--- config.mk ---
export PLATFORM = asap7
export DESIGN_NAME = rpc_net_mux
export DESIGN_NICKNAME = d
export VERILOG_FILES = /design/src/rtl/rpc_net_mux.sv
export SDC_FILE = /design/constraint.sdc
export NUM_CORES = 2
export LEC_CHECK = 0
export ABC_CLOCK_PERIOD_IN_PS = 485
export BUFFER_PORTS_ARGS = -buffer_cell BUFx2_ASAP7_75t_R
export CAP_MARGIN = 20
export CELL_PAD_IN_SITES_DETAIL_PLACEMENT = 0
export CELL_PAD_IN_SITES_GLOBAL_PLACEMENT = 2
export CORE_MARGIN = 0.75
export CORE_UTILIZATION = 39
export CORNER = TC
export CTS_BUF_LIST = BUFx4_ASAP7_75t_R BUFx8_ASAP7_75t_R
export DETAILED_ROUTE_END_ITERATION = 6
export PLACE_DENSITY_LB_ADDON = 0.1
export SLEW_MARGIN = 20
export SYNTH_ARGS = -nofsm -noshare
export SYNTH_HDL_FRONTEND = slang
export SYNTH_SLANG_ARGS = --single-unit
export TNS_END_PERCENT = 10
--- constraint.sdc ---
# times in ps, capacitances in fF
create_clock -name clk -period 485 [get_ports clk]
set_clock_uncertainty 20 [all_clocks]
set_input_delay 72.75 -clock clk [delete_from_list [all_inputs] [get_ports clk]]
set_output_delay 72.75 -clock clk [all_outputs]
set_load 10 [all_outputs]
--- src/rtl/rpc_net_mux.sv ---
// +--------------------------------------------------------------------------+
// | rpc_net_mux : NUM_CH-channel RPC serializer (per-channel TX FIFOs,       |
// |               round-robin onto one NetworkIf) and RX steering by conn id.|
// | Optional build macro: NIC_RPC_STATS_EN (tx/drop packet counters).        |
// | Revision: 1.0                                                            |
// +--------------------------------------------------------------------------+
`default_nettype none

package rpc_net_pkg;
  typedef struct packed {
    logic [7:0] conn_id;
    logic [7:0] rpc_id;
    logic [7:0] opcode;
  } RpcHdr;

  typedef struct packed {
    RpcHdr       hdr;
    logic [31:0] data;
  } RpcPckt;

  typedef struct packed {
    logic [31:0] net_addr;
    RpcPckt      rpc_data;
    logic        valid;
  } CManagerNetRpcIf;

  localparam int PAYLOAD_W = 64;

  typedef struct packed {
    logic [31:0]          addr_tpl;
    logic [PAYLOAD_W-1:0] payload;
    logic                 valid;
  } NetworkIf;
endpackage

module rpc_net_mux
  import rpc_net_pkg::*;
#(
  parameter int NIC_ID     = 0,
  parameter int NUM_CH     = 4,
  parameter int FIFO_DEPTH = 8
) (
  input  logic            clk,
  input  logic            reset_n,
  input  CManagerNetRpcIf ch_net_in [NUM_CH],
  output logic [NUM_CH-1:0] ch_ready_out,
  output CManagerNetRpcIf ch_net_out [NUM_CH],
  output NetworkIf        network_tx_out,
  input  logic            network_tx_ready,
  input  NetworkIf        network_rx_in,
  output logic [31:0]     tx_cnt_out,
  output logic [31:0]     drop_cnt_out,
  output logic            error
);

  localparam int CW    = $clog2(NUM_CH);
  localparam int AW    = $clog2(FIFO_DEPTH);
  localparam int RPC_W = $bits(RpcPckt);

  typedef struct packed {
    logic [31:0] net_addr;
    RpcPckt      rpc_data;
  } entry_t;

  entry_t          mem_q    [NUM_CH][FIFO_DEPTH];
  logic [AW:0]     wr_ptr_q [NUM_CH];
  logic [AW:0]     wr_ptr_d [NUM_CH];
  logic [AW:0]     rd_ptr_q [NUM_CH];
  logic [AW:0]     rd_ptr_d [NUM_CH];
  logic [NUM_CH-1:0] full, empty, push, pop, drop;

  logic [CW-1:0]   rr_ptr_q, rr_ptr_d, grant, scan_idx;
  logic            any_ne, load;
  entry_t          head;
  NetworkIf        tx_q, tx_d;
  CManagerNetRpcIf rx_q [NUM_CH];
  CManagerNetRpcIf rx_d [NUM_CH];
  RpcPckt          rx_pkt;
  logic            error_q, error_d;

  // A pop frees the slot in the same cycle, so a full FIFO being popped still accepts.
  for (genvar c = 0; c < NUM_CH; c++) begin : g_ch
    assign empty[c] = (wr_ptr_q[c] == rd_ptr_q[c]);
    assign full[c]  = (wr_ptr_q[c][AW] != rd_ptr_q[c][AW]) &&
                      (wr_ptr_q[c][AW-1:0] == rd_ptr_q[c][AW-1:0]);
    assign push[c]  = ch_net_in[c].valid & (~full[c] | pop[c]);
    assign drop[c]  = ch_net_in[c].valid & full[c] & ~pop[c];
    assign wr_ptr_d[c] = wr_ptr_q[c] + {{AW{1'b0}}, push[c]};
    assign rd_ptr_d[c] = rd_ptr_q[c] + {{AW{1'b0}}, pop[c]};
  end

  assign load = ~tx_q.valid | network_tx_ready;

  always_comb begin
    any_ne   = 1'b0;
    grant    = rr_ptr_q;
    scan_idx = rr_ptr_q;
    for (int i = 0; i < NUM_CH; i++) begin
      scan_idx = rr_ptr_q + CW'(i);
      if (!any_ne && !empty[scan_idx]) begin
        any_ne = 1'b1;
        grant  = scan_idx;
      end
    end
  end

  assign head = mem_q[grant][rd_ptr_q[grant][AW-1:0]];

  always_comb begin
    pop      = '0;
    rr_ptr_d = rr_ptr_q;
    tx_d     = tx_q;
    if (load) begin
      tx_d = '0;
      if (any_ne) begin
        pop[grant]                 = 1'b1;
        rr_ptr_d                   = grant + 1'b1;
        tx_d.addr_tpl              = head.net_addr;
        tx_d.payload[RPC_W-1:0]    = head.rpc_data;
        tx_d.valid                 = 1'b1;
      end
    end
  end

  assign rx_pkt  = network_rx_in.payload[RPC_W-1:0];
  assign error_d = error_q | (|drop);

  always_comb begin
    for (int c = 0; c < NUM_CH; c++) begin
      rx_d[c] = '0;
      if (network_rx_in.valid && (rx_pkt.hdr.conn_id[CW-1:0] == CW'(c))) begin
        rx_d[c].net_addr = network_rx_in.addr_tpl;
        rx_d[c].rpc_data = rx_pkt;
        rx_d[c].valid    = 1'b1;
      end
    end
  end

  // Storage needs no reset: only entries between the pointers are ever read.
  always_ff @(posedge clk) begin
    for (int c = 0; c < NUM_CH; c++) begin
      if (push[c]) begin
        mem_q[c][wr_ptr_q[c][AW-1:0]] <= {ch_net_in[c].net_addr, ch_net_in[c].rpc_data};
      end
    end
  end

  always_ff @(posedge clk or negedge reset_n) begin
    if (!reset_n) begin
      for (int c = 0; c < NUM_CH; c++) begin
        wr_ptr_q[c] <= '0;
        rd_ptr_q[c] <= '0;
        rx_q[c]     <= '0;
      end
      rr_ptr_q <= '0;
      tx_q     <= '0;
      error_q  <= 1'b0;
    end else begin
      for (int c = 0; c < NUM_CH; c++) begin
        wr_ptr_q[c] <= wr_ptr_d[c];
        rd_ptr_q[c] <= rd_ptr_d[c];
        rx_q[c]     <= rx_d[c];
      end
      rr_ptr_q <= rr_ptr_d;
      tx_q     <= tx_d;
      error_q  <= error_d;
    end
  end

`ifdef NIC_RPC_STATS_EN
  logic [31:0] tx_cnt_q, tx_cnt_d, drop_cnt_q, drop_cnt_d;

  always_comb begin
    tx_cnt_d   = tx_cnt_q + {31'd0, tx_q.valid & network_tx_ready};
    drop_cnt_d = drop_cnt_q + 32'($countones(drop));
  end

  always_ff @(posedge clk or negedge reset_n) begin
    if (!reset_n) begin
      tx_cnt_q   <= '0;
      drop_cnt_q <= '0;
    end else begin
      tx_cnt_q   <= tx_cnt_d;
      drop_cnt_q <= drop_cnt_d;
    end
  end

  assign tx_cnt_out   = tx_cnt_q;
  assign drop_cnt_out = drop_cnt_q;
`else
  assign tx_cnt_out   = '0;
  assign drop_cnt_out = '0;
`endif

  assign ch_ready_out   = ~full;
  assign network_tx_out = tx_q;
  assign ch_net_out     = rx_q;
  assign error          = error_q;

  logic unused_ok;
  assign unused_ok = ^{32'(NIC_ID), network_rx_in.payload[PAYLOAD_W-1:RPC_W]};

endmodule

`default_nettype wire
Word level (Yosys, flattened, before mapping)
Memories as Yosys holds them, arrays and structs flattened. Index checks and enable logic that the tools add are counted.

Word-level logic and storage cells: 186. Memories: 1. Bits in writable memories: 2816. Register bits: 480. Input bits: 456. Memory bits (read-only): 0. Output and inout bits: 522. Latch bits: 0.

Divide/modulo/power cells: 0. $add $sub $neg: 12. Multiply operators: 0. Shift operators: 0. Equality and inequality tests: 15. Bitwise logic cells: 34. Muxes and demuxes: 47. Order comparisons: 16. Reductions and logical operators: 24.

Memories: mem_q (depth 4, width 704, rd ports 1, clocked after Yosys merged registers in 0, write ports 4, RTL line 65) `entry_t mem_q [NUM_CH][FIFO_DEPTH];`.

Operator list (number): two-way mux 704 bit (4); demux 88 bit (select 3 bit) (4); two-way mux 88 bit (6); two-way mux 89 bit (4); binary-select mux 88 bit (select 3 bit) (1); two-way mux 57 bit (1); adder 4 x 1 -> 4 bit (8); two-way mux 32 bit (1); greater-or-equal comparator 4 bit (second input constant) (5); inverter 3 -> 4 bit (5); == test 4 bit (4); logical AND 1 bit (16); < comparator 4 x 1 -> 1 bit (second input constant) (4); < comparator 2 x 3 -> 1 bit (second input constant) (5); two-way mux 1 bit (13); AND 1 bit (12); == test 3 bit (4); inverter 1 bit (9); binary-select mux 1 bit (select 2 bit) (4); binary-select mux 4 bit (select 2 bit) (1); two-way mux 4 bit (2); two-way mux 2 bit (3); two-way mux 3 bit (2); bitwise OR 1 bit (6); other kinds (14) (24).

Longest topological paths before layout
Word-level depth: 22. Depth in mapped cells: 15. Gate-level depth less buffers: 9.

Worst setup path before layout
OpenSTA, ideal clock, no wires.

Kind: reg-to-reg. Start: register rd_ptr_q[4] in the netlist's numbering. End: register tx_q, in the netlist network_tx_out[95]. Data required time: 441.6 ps. Setup slack: -22.2 ps. Arrival time: 463.7 ps. Setup time: 23.4 ps. Buffers on the path: 4. Clock period less this slack: 507.2 ps. Cell stages (with the launch flop): 14. Cells stage by stage: DFFASRHQNx1 -> XOR2x2 -> OR4x2 -> AO22x1 -> OR4x2 -> OA211x2 -> OR2x2 -> BUFx6f -> AND2x4 -> BUFx6f -> BUFx12f -> BUFx12f -> AOI22x1 -> AO32x1.

Cells in the longest elaborated chain, start to end: 21. Elaborated cells on any way between the ends: 34. Those cells by class: eq/ne (1); mux (22); bitwise (2); reduce/logical (8); memory (1).

Ends and longest elaborated chain: from (decl) (RTL line 68) `logic [AW:0] rd_ptr_q [NUM_CH];`; from (signal, indexed assignment) (RTL line 161) `rd_ptr_q[c] <= rd_ptr_d[c];`; == test 4 bit (RTL line 83) `assign empty[c] = (wr_ptr_q[c] == rd_ptr_q[c]);`; binary-select mux 1 bit (select 2 bit) (RTL line 100) `if (!any_ne && !empty[scan_idx]) begin`; two-way mux 1 bit (not written as such) (RTL line 100); logical NOT 1 bit (RTL line 100); logical AND 1 bit (RTL line 100); two-way mux 1 bit (RTL line 100); logical NOT 1 bit (RTL line 100); logical AND 1 bit (RTL line 100); [3 not listed]; two-way mux 2 bit (RTL line 100); inverter 2 -> 3 bit (not written as such) (RTL line 107) `assign head = mem_q[grant][rd_ptr_q[grant][AW-1:0]];`; binary-select mux 4 bit (select 2 bit) (RTL line 107); two-way mux 3 bit (not written as such) (2 in a row) (RTL line 107); inverter 3 -> 4 bit (not written as such) (RTL line 107); binary-select mux 88 bit (select 3 bit) (RTL line 107); two-way mux 88 bit (not written as such) (2 in a row) (RTL line 107); two-way mux 32 bit (*) (RTL line 115) `if (any_ne) begin`; to (signal assigned) (RTL line 165) `tx_q <= tx_d;`; to (decl) (RTL line 75) `NetworkIf tx_q, tx_d;`.

Every way passes the cells marked *; elsewhere a longest branch is shown, timed or not. The select of a mux whose other input is x is not followed. A chain may end at the register's enable or synchronous reset.

==> flow_summary.toml <==
[status]
outcome = "finished, violations left"
violations = "negative setup slack"

[route]
detail_route.wirelength_um = 79400
remaining_drc_errors = 0
wire_per_inst_um = 3.70
first_pass_iters = 6
post_detailed_route_count_of_antenna_violating_nets = 0
drt_first_iter_violations = 3615
via_count = 180698
route.detailed.vias_per_inst = 8.43

[floorplan]
die_height_um = 76.6
placeableCoreArea_mm2 = 0.00561
die_area_mm2 = 0.00586
std_cell_rows = 277
fp.dieW_um = 76.6
pin_count = 978
initial_utilization = 0.392

[clocking]
clock_sinks = 3288
worstSkewPairLatency_ps = 150
tritoncts = "built"
clkSlewWorstSetupHoldPaths_ps = 16
cts_made_buffers = 414
cts.htree.levels = 5
clock_tree.buffer_depth = 4
cts.root.buffer_cell = "BUFx8"

[worst_setup_path]
crit_end = "mem_q[0][222]"
data_required_time_of_the_worst_path_ps = 598
cp.arrival_ps = 692
cp_cell_sequence = "XOR2x2 -> OR4x2 -> BUFx6f -> AOI22x1 -> AND4x2 -> BUFx6f -> AO31x2 -> AND3x2 -> AND3x1 -> BUFx10 -> BUFx3 -> NOR2x1 -> AO21x1"
start_kind = "register"
critPathSlowestCell = "DFFASRHQNx1"
timing.critical_path.mode_cell = "BUFx6f"
rr_startpoint = "wr_ptr_q[4]"
crit-reg2reg-capture = "mem_q[0][222]"
rr_worst_depth = 13
setup.reg_to_reg.worst_slack_ps = -94
cp-startpoint = "wr_ptr_q[4]"
timing.setup.critical_path_class = "register to register"
worstSetupEndpointType = "register"
critPathMaxStageDelay_ps = 71
peak_fanout_along_the_critical_path = 15

[yosys]
yosys_synthesis_warning_count = 1
ys.flop_type = "DFFHQNx1"
synth_cell_type_count = 42
synth.avg_cell_area_um2 = 0.139
postSynthCellCount = 15796
syn-cell-area_mm2 = 0.00220
ys_ff_latch = 3288
postSynth.asyncResetShare = 0.144
synth_sequential_area_ratio = 0.455

[global_route]
gr-total-overflow = 0
grt_max_degree = 146
grt_pass1_wl_um = 107000
gr-usage-all-layers = 0.153
via_count_of_the_first_global_routing_pass = 153221

[timing]
final-max-slew-violation-count = 0
max_slew.worst_pin.slew_ps = 270
max_freq_mhz = 1730
final.setup.tns_ps = -176800
relSlewSlack = 0.156
worst_slack_ps = -93.9
rsz0062_at_grt = "true"
hold_viol_final = 0
final.hold.worst_slack_ps = 32.6
setup_viol = 2915
finalCritPeriodShare = 1.19
post-route-min-period_ps = 579

[final_layout]
layout_common_cells = "BUFx2, AO21x1, DFFHQNx1"
synthToLayoutAreaGrowth_pct = 23.7
antennaDiodeCount = 0
multiInputGateArea_mm2 = 0.00105
drive_gt1_frac = 0.312
final_design_area_no_fill_mm2 = 0.00272
ff_latch_area_mm2 = 0.00100
n_fill_cell = 29083
commonest_non_fill_non_tap_cell_in_the_layout = "BUFx2"
finalNetCount = 20590

[place]
gp_congestion = 0.581
dp_hpwl_um = 50500
io_buffer_count = 893
cell_area_after_placement_mm2 = 0.00233

[hold_path]
hold_path_class = "input pin to register"
worstHoldPathCells = 8

[run]
max_cap_viols = 0
[repair_timing]
| action | 4_1_cts | 5_1_grt |
|---|---|---|
| pin swaps | 54 | 124 |
| hold buffers | 2814 | 0 |
| cloned | 45 | 47 |
| resized for setup | 421 | 276 |
| setup buffers | 63 | 81 |
| endpoints found under the setup margin | 2917 | 2919 |
| hold endpoints to repair | 3662 | 0 |
[synthesized netlist by cell type (51+ instances only)]
| cell type | instances | area [um2] |
|---|---|---|
| OR3x1 | 92 | 8.05 |
| OR4x1 | 363 | 37.0 |
| AO32x1 | 89 | 10.4 |
| DFFHQNx1 | 2816 | 821 |
| AND3x1 | 1455 | 127 |
| AOI211x1 | 530 | 92.7 |
| DFFASRHQNx1 | 472 | 179 |
| AND2x2 | 351 | 30.7 |
| BUFx6f | 57 | 8.31 |
| AO21x1 | 2994 | 262 |
| BUFx4f | 51 | 5.95 |
| AOI22x1 | 90 | 13.1 |
| BUFx2 | 1300 | 94.8 |
| AND5x1 | 708 | 82.6 |
| AOI21x1 | 355 | 41.4 |
| BUFx3 | 322 | 28.2 |
| INVx1 | 466 | 20.4 |
| NOR2x1 | 2824 | 247 |
| AOI221x1 | 352 | 71.9 |
[sequential cells by signal, indices dropped and copies added, names as in the netlist]
| signal | cells |
|---|---|
| ch_net_out | 348 |
| error | 1 |
| mem_q | 2816 |
| network_tx_out | 89 |
| rd_ptr_q | 16 |
| rr_ptr_q | 2 |
| wr_ptr_q | 16 |
[layer usage]
layer  GRT usage  wire (um)  share of wire
M7     0.0000373          3       0.000038
M4        0.0368       7440          0.094
M6             0          1       0.000013
M3         0.298      36700           0.46
M5        0.0221       1740          0.022
M2         0.388      33500           0.42
[layout make-up]
cell class | instances | area share
tap | 972 | 0.0104
multi-input combinational | 10306 | 0.386
tie | 548 | 0.00882
clock inverter | 55 | 0.00165
sequential | 3288 | 0.368
clock buffer | 701 | 0.0407
inverter | 466 | 0.00750
timing repair buffer | 5110 | 0.177
[how the worst min path moves through the flow]
stage / endpoint / start / slack (ps)
floorplan: ch_net_out[100] / reset_n / 32
global route: mem_q[2][38] / ch_net_in[128] / 10
detailed placement: mem_q[0][703] / mem_q[0][703] / 48
global placement: mem_q[0][703] / mem_q[0][703] / 47
finish: wr_ptr_q[4] / ch_net_in[89] / 33
CTS: mem_q[1][255] / ch_net_in[258] / 0.02
[stage by stage]
step / cells / utilization / setup slack (ps)
final: 21446 / 0.484 / -93.9
after global routing: 21446 / 0.484 / -99.9
after CTS: 21321 / 0.478 / -60.6
after detailed placement: 17643 / 0.415 / -86.4
after global placement: 17643 / 0.415 / -86.5
after floorplan: 16342 / - / -16.7
[kinds of logic (layout without fill, tap and decap cells)]
kind of cell,Yosys count,after routing,synth area share
AND/OR/NAND/NOR,5817,5817,0.244
XOR/XNOR,56,56,0.00409
AO/OA/AOI/OAI,4433,4433,0.225
buffers and inverters,2200,6332,0.0721
other,2,548,0.0000398
flip-flops,3288,3288,0.455
[critical path, delay by kind of cell, from the launching register on]
| family | cells | cell delay [ps] |
|---|---|---|
| AOI/OAI and AO/OA | 3 | 85 |
| xor gates and xnor gates | 1 | 37 |
| and+or+nand+nor | 5 | 189 |
| DFF | 1 | 71 |
| buffers and inverters | 4 | 127 |
Power is left out: the tool's default activity adds up to more than one toggle a clock period on the data nets, which glitch-free logic cannot reach.
